[src/rtl/seq_pkg.sv]
// Shared sizing helpers for the programmable sequence detector.
// Widths are derived from MAX_LEN by each instantiating module.
package seq_pkg;

  function automatic int idx_w(input int max_len);
    return (max_len > 1) ? $clog2(max_len) : 1;
  endfunction

  function automatic int len_w(input int max_len);
    return $clog2(max_len + 1);
  endfunction

  function automatic int clamp_len(input int len, input int max_len);
    return (len > max_len) ? max_len : len;
  endfunction

endpackage

[src/rtl/seq_sym_cmp.sv]
// Masked symbol compare: a cleared mask bit makes that bit a wildcard.
module seq_sym_cmp #(
  parameter int SYM_W = 2
) (
  input  logic [SYM_W-1:0] sym,
  input  logic [SYM_W-1:0] pat,
  input  logic [SYM_W-1:0] mask,
  output logic             hit
);

  assign hit = ((sym ^ pat) & mask) == '0;

endmodule

[src/rtl/seq_detect_prog.sv]
// Run-time programmable sequence detector with per-bit wildcards,
// selectable overlap, Mealy match pulse, registered copy and saturating count.
module seq_detect_prog
  import seq_pkg::*;
#(
  parameter int SYM_W   = 2,
  parameter int MAX_LEN = 8,
  parameter int CNT_W   = 16
) (
  input  logic                        clk,
  input  logic                        clr,
  input  logic                        cfg_we,
  input  logic [idx_w(MAX_LEN)-1:0]   cfg_idx,
  input  logic [SYM_W-1:0]            cfg_sym,
  input  logic [SYM_W-1:0]            cfg_mask,
  input  logic                        ctl_we,
  input  logic [len_w(MAX_LEN)-1:0]   cfg_len,
  input  logic                        cfg_overlap,
  input  logic                        in_valid,
  input  logic [SYM_W-1:0]            in,
  input  logic                        cnt_clr,
  output logic                        out,
  output logic                        out_q,
  output logic [CNT_W-1:0]            match_cnt
);

  localparam int LEN_W = len_w(MAX_LEN);

  logic [MAX_LEN-1:0][SYM_W-1:0] pat, msk;
  logic [LEN_W-1:0]              len;
  logic                          overlap;
  logic [MAX_LEN-1:0]            act, nact, hit, len_en;
  logic                          fin, cfg_cyc;

  for (genvar k = 0; k < MAX_LEN; k++) begin : g_cmp
    seq_sym_cmp #(.SYM_W(SYM_W)) u_cmp (
      .sym  (in),
      .pat  (pat[k]),
      .mask (msk[k]),
      .hit  (hit[k])
    );
  end

  // Stage k extends a partial match of length k; stage 0 always starts fresh.
  always_comb begin
    len_en = '0;
    fin    = 1'b0;
    for (int k = 0; k < MAX_LEN; k++)
      len_en[k] = (k < int'(len));
    nact = hit & {act[MAX_LEN-2:0], 1'b1} & len_en;
    for (int k = 0; k < MAX_LEN; k++)
      if (int'(len) == k + 1) fin = nact[k];
  end

  assign cfg_cyc = cfg_we | ctl_we;
  assign out     = in_valid & (len != '0) & fin & ~cfg_cyc;

  always_ff @(posedge clk or posedge clr) begin
    if (clr) begin
      pat       <= '0;
      msk       <= '1;
      len       <= '0;
      overlap   <= 1'b0;
      act       <= '0;
      out_q     <= 1'b0;
      match_cnt <= '0;
    end else begin
      if (cfg_we) begin
        pat[cfg_idx] <= cfg_sym;
        msk[cfg_idx] <= cfg_mask;
      end
      if (ctl_we) begin
        len     <= LEN_W'(clamp_len(int'(cfg_len), MAX_LEN));
        overlap <= cfg_overlap;
      end
      // Config writes discard progress; a non-overlapped match restarts cleanly.
      if (cfg_cyc || (out && !overlap)) act <= '0;
      else if (in_valid)                act <= nact;
      out_q <= out;
      if (cnt_clr)                       match_cnt <= '0;
      else if (out && match_cnt != '1)   match_cnt <= match_cnt + 1'b1;
    end
  end

endmodule
[config.mk]
export PLATFORM = asap7
export DESIGN_NAME = seq_detect_prog
export DESIGN_NICKNAME = d
export VERILOG_FILES = /design/src/rtl/seq_pkg.sv /design/src/rtl/seq_sym_cmp.sv /design/src/rtl/seq_detect_prog.sv
export SDC_FILE = /design/constraint.sdc
export NUM_CORES = 1
export LEC_CHECK = 0
export BUFFER_PORTS_ARGS = -buffer_cell BUFx4_ASAP7_75t_R
export CORE_MARGIN = 1.2
export CORE_UTILIZATION = 35
export CORNER = BC
export DETAILED_ROUTE_END_ITERATION = 10
export GPL_ROUTABILITY_DRIVEN = 0
export GPL_TIMING_DRIVEN = 0
export PLACE_DENSITY = 0.6
export SLEW_MARGIN = 25
export SYNTH_ARGS = -nofsm -noshare
export SYNTH_HDL_FRONTEND = slang
export SYNTH_SLANG_ARGS = --single-unit
[constraint.sdc]
# times in ps, capacitances in fF
create_clock -name clk -period 330 [get_ports clk]
set_input_delay 66 -clock clk [delete_from_list [all_inputs] [get_ports clk]]
set_output_delay 66 -clock clk [all_outputs]
set_load 5 [all_outputs]
==> results.sh, run 1 <==
export IMPL_run_status="finished clean"
export IMPL_tns_ps=0
export IMPL_ys_types=34
export IMPL_period_needed_ps=320
export IMPL_insertion_delay_ps=46
export IMPL_num_rows=43
export IMPL_fin_crit_sh=0.968
export IMPL_yosys_most_used_dff="DFFASRHQNx1"
export IMPL_area_delta_synth_final_pct=24.8
export IMPL_p_comb_frac=0.239
export IMPL_hold_start="cfg_len[2]"
export IMPL_startpoint="len[2]"
export IMPL_slew_headroom=0.747
export IMPL_setup_violations=0
export IMPL_synth_sequential_area_ratio=0.468
export IMPL_power_density_nw_per_um2=10900
export IMPL_grt_pass1_wl_mm=1.59
export IMPL_cell_internal_pwr_w=0.000470
export IMPL_hold_path_class="in2reg"
export IMPL_ctsHtreeMaxLevel=3
export IMPL_drive_gt1_frac=0.322
export IMPL_clkTransAtPathRegs_ps=16
export IMPL_dpl_hpwl_um=696
export IMPL_hold_viol_final=0
export IMPL_die_w_um=14.3
export IMPL_syn_area_um2=49.4
export IMPL_postSynth_asyncResetShare=1.00
export IMPL_switching_share=0.301
export IMPL_grt_ovfl_total=0
export IMPL_avgViaCountPerCell=6.42
export IMPL_grt_max_degree=25
export IMPL_pwr_share_clk=0.348
export IMPL_start_kind="flip-flop"
export IMPL_fmax_ghz=3.13
export IMPL_ioPinCount=38
export IMPL_nNetsFinal=471
export IMPL_holdPathStages=2
export IMPL_via_count=3479
export IMPL_worstPathRequired_ps=264
export IMPL_post_drt_wl_per_cell_um=1.81
export IMPL_grt_usage=0.0600
export IMPL_ant_nets=0
export IMPL_synth_seq_cells=61
export IMPL_grt_pass1_vias=3164
export IMPL_pwr_share_seq=0.413
export IMPL_p_sw_w=0.000203
export IMPL_synth_warnings=1
export IMPL_drt_total_wl_um=983
export IMPL_p_leak_nw=32.1
export IMPL_cp_max_fo=7
export IMPL_syn_area_per_cell_um2=0.147
export IMPL_initial_core_util=0.360
export IMPL_dp_slack_ps=9.09
export IMPL_worstRegToRegCells=8
export IMPL_fp_dieArea_um2=204
export IMPL_skew_ps=3.32
export IMPL_tritoncts="done"
export IMPL_maxCapViolCount=0
export IMPL_worst_pin_slew_ps=81.1
export IMPL_peakVddDrop_v=0.00273
export IMPL_path_class="reg2out"
export IMPL_first_pass_iters=3
export IMPL_fp_dieH_um=14.3
export IMPL_io_buffers=34
export IMPL_cts_buffers=9
export IMPL_ctsLongestPathBuffers=2
export IMPL_diodes=0
export IMPL_synth_cells=335
export IMPL_timing_rr_start="match_cnt[3]"
export IMPL_rsz0062_at_grt="no"
export IMPL_cts_hold_buffers=0
export IMPL_final_cell_mix="61 x DFFASRHQNx1, 61 x TIEHIx1, 43 x NAND2x1"
export IMPL_crit_arrival_ps=254
export IMPL_core_area_um2=137
export IMPL_finalWorstSetupSlack_ps=10.5
export IMPL_cts_root_buf="BUFx4"
export IMPL_drtIter0Drc=54
export IMPL_endpoint_kind="output port"
export IMPL_drv_slew=0
export IMPL_route_detailed_drc=0
export IMPL_cts_sinks=61
power by group through the flow:
stage	sequential (W)	clock [W]	combinational, W
finish	0.000278	0.000234	0.000161
global route	0.000280	0.000247	0.000168
CTS	0.000278	0.000238	0.000157
detailed placement	0.000283	0	0.000155
global placement	0.000284	0	0.000151
floorplan	0.000282	0	0.000130
sequential cells by signal, indices dropped and copies added (netlist names):
name / flops
msk: 16
len: 4
out_q: 1
act: 7
overlap: 1
match_cnt: 16
pat: 16
cells in the mapped netlist, types with 3 or more instances:
library cell  count  area share
XNOR2x1           4       0.014
NOR2x1           12       0.021
OR3x1            18       0.032
NAND3x1           4       0.013
AND4x1            4      0.0083
OAI22x1          10       0.030
NAND2x1          43       0.076
DFFASRHQNx1      61        0.47
OR2x2             3      0.0053
BUFx2            15       0.022
AND3x1            8       0.014
OA21x2           37       0.076
OR4x1             9       0.019
AND2x2            8       0.014
AO22x1            3      0.0080
AOI21x1           6       0.014
XOR2x2           11       0.036
INVx1            38       0.034
AO21x1           17       0.030
OR5x1             5       0.012
path summary, 6_finish.rpt:
kind	to	slack, ps
max in group asynchronous	msk[7]	205
worst max-delay path	out	10
min in group asynchronous	match_cnt[0]	37
worst min-delay path	len[2]	37
worst max register to register	match_cnt[4]	40
worst min register to register	act[6]	39
critical path, stage by stage (launching register included):
cell,delay (ps)
DFFASRHQNx1,43
BUFx6f,17
AO21x1,18
AO221x1,26
OA33x2,34
NAND3x2,17
OR3x2,16
AND2x2,16
BUFx4f,16
per-stage QoR:
step                      instance area, um^2   util  instances  hold WS (ps)  total power (W)
after CTS                                60.8  0.443        534          35.4         0.000673
after floorplan                          52.0      -        395          36.7         0.000412
final                                    61.6  0.449        542          36.8         0.000673
after global placement                   58.0  0.422        515          38.2         0.000435
after detailed placement                 58.6  0.427        517          38.4         0.000439
after global routing                     61.6  0.449        542          34.0         0.000695
cell families (layout without fill, tap and decap cells):
family / Yosys count / in the layout / share of synthesized area
AOI/OAI and AO/OA: 82 / 82 / 0.186
buffers and inverters: 56 / 117 / 0.0647
xor gates and xnor gates: 16 / 16 / 0.0531
and+or+nand+nor: 119 / 119 / 0.227
other: 1 / 61 / 0.000886
DFF: 61 / 61 / 0.468
per-layer routing:
| layer | global-route usage | wire [um] | up-vias |
|---|---|---|---|
| M1 | - | - | 1303 |
| M4 | 0.0177 | 78 | 29 |
| M5 | 0.0221 | 28 | 0 |
| M3 | 0.107 | 453 | 183 |
| M2 | 0.148 | 423 | 1964 |
| M6 | 0 | 0 | 0 |
| M7 | 0 | 0 | - |
final cells by class:
type	count	area (um^2)
fillers	737	75.7
multi-input cells	217	23.2
flip-flops and latches	61	23.1
repair buffers	45	4.91
tie cells	61	2.67
well taps	86	2.51
clock buffers	14	1.71
plain buffers	18	1.69
inverters	38	1.68
clock inverters	2	0.160
repair_timing:
action | in CTS | in global routing
pin swaps | 1 | 4
gates cloned | 0 | 0
hold endpoints to repair | 0 | 0
resized for setup | 6 | 3
endpoints found under the setup margin | 1 | 1
setup buffers | 1 | 8
(Power assumes the default switching activity.)
==> run 2, diff against run 1 <==
REMOVE_ABC_BUFFERS = 1   (was default)
==> results.sh, run 2 (synthesis gave the netlist of run 1 again) <==
export IMPL_fp_dieH_um=14.3
export IMPL_fp_dieArea_um2=204
export IMPL_grt_max_degree=26
export IMPL_slew_headroom=0.765
export IMPL_multi_input_area_um2=23.2
export IMPL_start_kind="flip-flop"
export IMPL_tns_ps=0
export IMPL_crit_arrival_ps=254
export IMPL_rsz0062_at_grt="no"
export IMPL_cts_sinks=61
export IMPL_fin_crit_sh=0.968
export IMPL_final_util=0.441
export IMPL_route_detailed_drc=0
export IMPL_diodes=0
export IMPL_cp_max_fo=8
export IMPL_grt_ovfl_total=0
export IMPL_stdcell_count=530
export IMPL_ff_latch_area_um2=23.1
export IMPL_initial_core_util=0.360
export IMPL_io_buffers=37
export IMPL_p_sw_w=0.000209
export IMPL_fmax_ghz=3.13
export IMPL_fillers=697
export IMPL_pwr_share_clk=0.332
export IMPL_maxCapViolCount=0
export IMPL_drtIter0Drc=59
export IMPL_cts_root_buf="BUFx4"
export IMPL_setup_violations=0
export IMPL_cell_internal_pwr_w=0.000446
export IMPL_ctsLongestPathBuffers=2
export IMPL_ioPinCount=38
export IMPL_hold_viol_final=0
export IMPL_ctsHtreeMaxLevel=3
export IMPL_clkTransAtPathRegs_ps=16
export IMPL_drt_total_wl_um=966
export IMPL_core_area_um2=137
export IMPL_hold_start="cfg_len[0]"
export IMPL_cts_buffers=9
export IMPL_switching_share=0.319
export IMPL_period_needed_ps=320
export IMPL_power_density_nw_per_um2=10800
export IMPL_worstPathRequired_ps=264
export IMPL_grt_pass1_vias=3079
export IMPL_tritoncts="done"
export IMPL_num_rows=43
export IMPL_dpl_hpwl_um=688
export IMPL_insertion_delay_ps=47
export IMPL_endpoint_kind="output port"
export IMPL_skew_ps=3.06
export IMPL_first_pass_iters=4
export IMPL_nNetsFinal=459
export IMPL_grt_usage=0.0603
export IMPL_run_status="finished clean"
export IMPL_dpl_cell_count=502
export IMPL_drive_gt1_frac=0.304
export IMPL_pwr_share_seq=0.424
export IMPL_grt_pass1_wl_mm=1.58
export IMPL_worst_pin_slew_ps=75.3
export IMPL_p_comb_frac=0.244
export IMPL_peakVddDrop_v=0.00372
export IMPL_path_class="reg2out"
export IMPL_area_delta_synth_final_pct=22.5
export IMPL_post_drt_wl_per_cell_um=1.82
export IMPL_ant_nets=0
export IMPL_final_cell_mix="61 x DFFASRHQNx1, 61 x TIEHIx1, 46 x BUFx4"
export IMPL_avgViaCountPerCell=6.37
export IMPL_top_regs="match_cnt x16, msk x16, pat x16"
export IMPL_drv_slew=0
export IMPL_p_leak_nw=30.9
export IMPL_via_count=3375
export IMPL_timing_rr_start="match_cnt[3]"
export IMPL_hold_path_class="in2reg"
export IMPL_startpoint="len[2]"
export IMPL_die_w_um=14.3
run 2: final cells by class:
type	count	share of cell area
clock buffers	11	0.0219
clock inverters	5	0.00651
inverters	38	0.0277
multi-input cells	217	0.383
flip-flops and latches	61	0.382
well taps	86	0.0414
tie cells	61	0.0441
repair buffers	51	0.0933
run 2: metal layers:
metal  vias to the layer above  routed length (um)  global-route usage
M4                          26                  71              0.0253
M1                        1279                   -                   -
M5                           0                  26              0.0199
M3                         150                 440               0.106
M6                           0                   0                   0
M2                        1920                 427               0.147
M7                           -                   0                   0
run 2: power by group through the flow:
| stage | clock [W] | sequential [W] | combinational, W |
|---|---|---|---|
| after global routing | 0.000229 | 0.000279 | 0.000168 |
| final | 0.000218 | 0.000278 | 0.000160 |
| after global placement | 0 | 0.000288 | 0.000145 |
| after detailed placement | 0 | 0.000287 | 0.000149 |
| after CTS | 0.000221 | 0.000278 | 0.000159 |
| after floorplan | 0 | 0.000285 | 0.000121 |
run 2: path summary, 6_finish.rpt:
kind	to	slack [ps]	depth (start not counted)
min	len[0]	35	2
min in group asynchronous	match_cnt[1]	36	2
max	out	10	8
max reg2reg	match_cnt[4]	41	7
min reg2reg	act[4]	38	1
max in group asynchronous	msk[12]	212	4
run 2: critical path, cell delays in order, from the launching register on:
cell	delay (ps)
DFFASRHQNx1	43
BUFx6f	17
AO21x1	17
AO221x1	24
OA33x2	34
NAND3x2	15
OR3x2	15
AND2x2	15
BUFx4	21
run 2: per-stage QoR:
step | hold WS [ps] | power [W] | worst slack (ps) | area (um^2)
global placement | 38.1 | 0.000433 | 6.81 | 56.8
finish | 35.4 | 0.000656 | 10.5 | 60.5
global route | 31.6 | 0.000677 | 0.680 | 60.5
CTS | 33.9 | 0.000658 | 3.81 | 60.0
detailed placement | 38.7 | 0.000436 | 6.88 | 57.4
floorplan | 36.7 | 0.000406 | 54.2 | 50.5
run 2: timing repair:
item / CTS / global route
pin swaps: 1 / 3
resized for setup: 1 / 1
setup endpoints to repair: 1 / 1
setup buffers: 8 / 4
hold buffers: 0 / 0
==> run 3, diff against run 2 <==
PLACE_DENSITY = default   (was 0.6)
PLACE_DENSITY_LB_ADDON = 0.08   (was default)
clock period = 325 ps   (was 330 ps; I/O delays follow)
==> results.sh, run 3 (synthesis gave the netlist of run 1 again) <==
export IMPL_run_status="finished clean"
export IMPL_cts_buffers=9
export IMPL_clkTransAtPathRegs_ps=15
export IMPL_route_detailed_drc=0
export IMPL_fin_crit_sh=0.969
export IMPL_cts_sinks=61
export IMPL_core_area_um2=137
export IMPL_route_m3_wl_um=457
export IMPL_ant_nets=0
export IMPL_worst_pin_slew_ps=81.1
export IMPL_pwr_share_seq=0.417
export IMPL_nNetsFinal=461
export IMPL_avgViaCountPerCell=6.44
export IMPL_power_density_nw_per_um2=11200
export IMPL_dpl_hpwl_um=710
export IMPL_timing_rr_start="match_cnt[3]"
export IMPL_grt_usage=0.0638
export IMPL_max_stage_delay_ps=52
export IMPL_wl_m2_um=476
export IMPL_crit_slowest_cell="DFFASRHQNx1"
export IMPL_rrSetupSlack_ps=31
export IMPL_period_needed_ps=315
export IMPL_cell_internal_pwr_w=0.000477
export IMPL_first_pass_iters=2
export IMPL_drt_total_wl_mm=1.02
export IMPL_power_total_w=0.000678
export IMPL_endpoint_kind="output port"
export IMPL_tns_ps=0
export IMPL_final_cell_mix="61 x DFFASRHQNx1, 61 x TIEHIx1, 45 x BUFx4"
export IMPL_switching_share=0.297
export IMPL_pwr_share_clk=0.345
export IMPL_cp_max_fo=4
export IMPL_rsz0062_at_grt="no"
export IMPL_worstPathRequired_ps=260
export IMPL_cts_hold_buffers=0
export IMPL_rr_endpoint="match_cnt[4]"
export IMPL_drv_slew=0
export IMPL_wl_m4_um=57
export IMPL_fmax_ghz=3.17
export IMPL_worstRegToRegCells=7
export IMPL_drive_gt1_frac=0.307
export IMPL_p_comb_frac=0.238
export IMPL_grt_ovfl_total=0
export IMPL_crit_chain="BUFx3, AND2x4, OA21x2, OR4x1, AOI21x1, OR3x2, AND2x2, BUFx4f"
export IMPL_peakVddDrop_v=0.00335
export IMPL_crit_arrival_ps=250
export IMPL_skew_ps=2.82
export IMPL_p_sw_w=0.000201
export IMPL_p_leak_nw=31.1
export IMPL_via_count=3427
export IMPL_ioPinCount=38
export IMPL_die_w_um=14.3
export IMPL_cts_root_buf="BUFx4"
export IMPL_tritoncts="done"
export IMPL_area_delta_synth_final_pct=23.0
export IMPL_ctsLongestPathBuffers=2
export IMPL_fp_dieH_um=14.3
export IMPL_top_regs="match_cnt x16, msk x16, pat x16"
export IMPL_insertion_delay_ps=46
export IMPL_path_class="reg2out"
export IMPL_top_layer="M5"
export IMPL_fp_dieArea_um2=204
export IMPL_post_drt_wl_per_cell_um=1.92
export IMPL_num_rows=43
export IMPL_io_buffers=37
export IMPL_slew_headroom=0.747
export IMPL_grt_pass1_wl_mm=1.66
export IMPL_ctsHtreeMaxLevel=3
export IMPL_final_util=0.442
export IMPL_grt_max_degree=25
export IMPL_holdWs_ps=34.8
export IMPL_hold_viol_final=0
export IMPL_diodes=0
export IMPL_start_kind="flip-flop"
export IMPL_drtIter0Drc=86
export IMPL_maxCapViolCount=0
export IMPL_hold_path_class="in2async"
export IMPL_grt_pass1_vias=3159
export IMPL_initial_core_util=0.360
export IMPL_setup_violations=0
==> run 3: cell types whose count changed in the layout (fill, tap and decap cells not counted), moves of 2 or more <==
cell    previous run  this run
BUFx2              0         3
BUFx3              9        13
BUFx6f             3         1
BUFx8              1         4
INVx3              3         0
INVx4              2         0
==> run 3: per-stage QoR <==
step	cell area, um^2	cells	worst slack (ps)
CTS	60.0	526	0.0770
global placement	56.8	500	2.50
finish	60.8	532	9.93
global route	60.8	532	1.09
floorplan	50.5	377	50.2
detailed placement	57.4	502	1.68
==> run 3: worst max-delay path: cells and delay by family, from the launching register on <==
| kind | cells | cell delay [ps] |
|---|---|---|
| compound gates | 2 | 34 |
| simple gates | 4 | 77 |
| buf+inv | 2 | 38 |
| flops | 1 | 52 |
==> run 3: layout make-up <==
type / count / area (um^2)
fill: 769 / 76.5
multi-input combinational: 217 / 23.2
sequential: 61 / 23.1
timing repair buffer: 53 / 5.72
tie: 61 / 2.67
tap: 86 / 2.51
clock buffer: 16 / 1.84
inverter: 38 / 1.68
==> run 3: power by group through the flow <==
stage	sequential, W	combinational (W)	clock, W
floorplan	0.000289	0.000123	0
global placement	0.000293	0.000148	0
detailed placement	0.000291	0.000152	0
CTS	0.000283	0.000160	0.000238
global route	0.000285	0.000169	0.000247
finish	0.000283	0.000161	0.000234
==> run 3: worst max path at each step <==
stage	startpoint	end	depth (start not counted)
finish	len[1]	out	8
global route	len[2]	out	8
floorplan	len[3]	out	6
global placement	in[1]	out	8
detailed placement	in[1]	out	8
CTS	len[1]	out	8
==> run 3: timing repair <==
item / CTS / global route
setup buffers: 8 / 6
resized for setup: 1 / 3
cloned: 0 / 0
pin swaps: 3 / 7
endpoints found under the setup margin: 1 / 1
==> run 3: metal layers <==
metal	track usage	vias up
M1	-	1283
M2	0.159	1959
M3	0.112	157
M4	0.0177	28
M5	0.0250	0
M6	0	0
M7	0	-
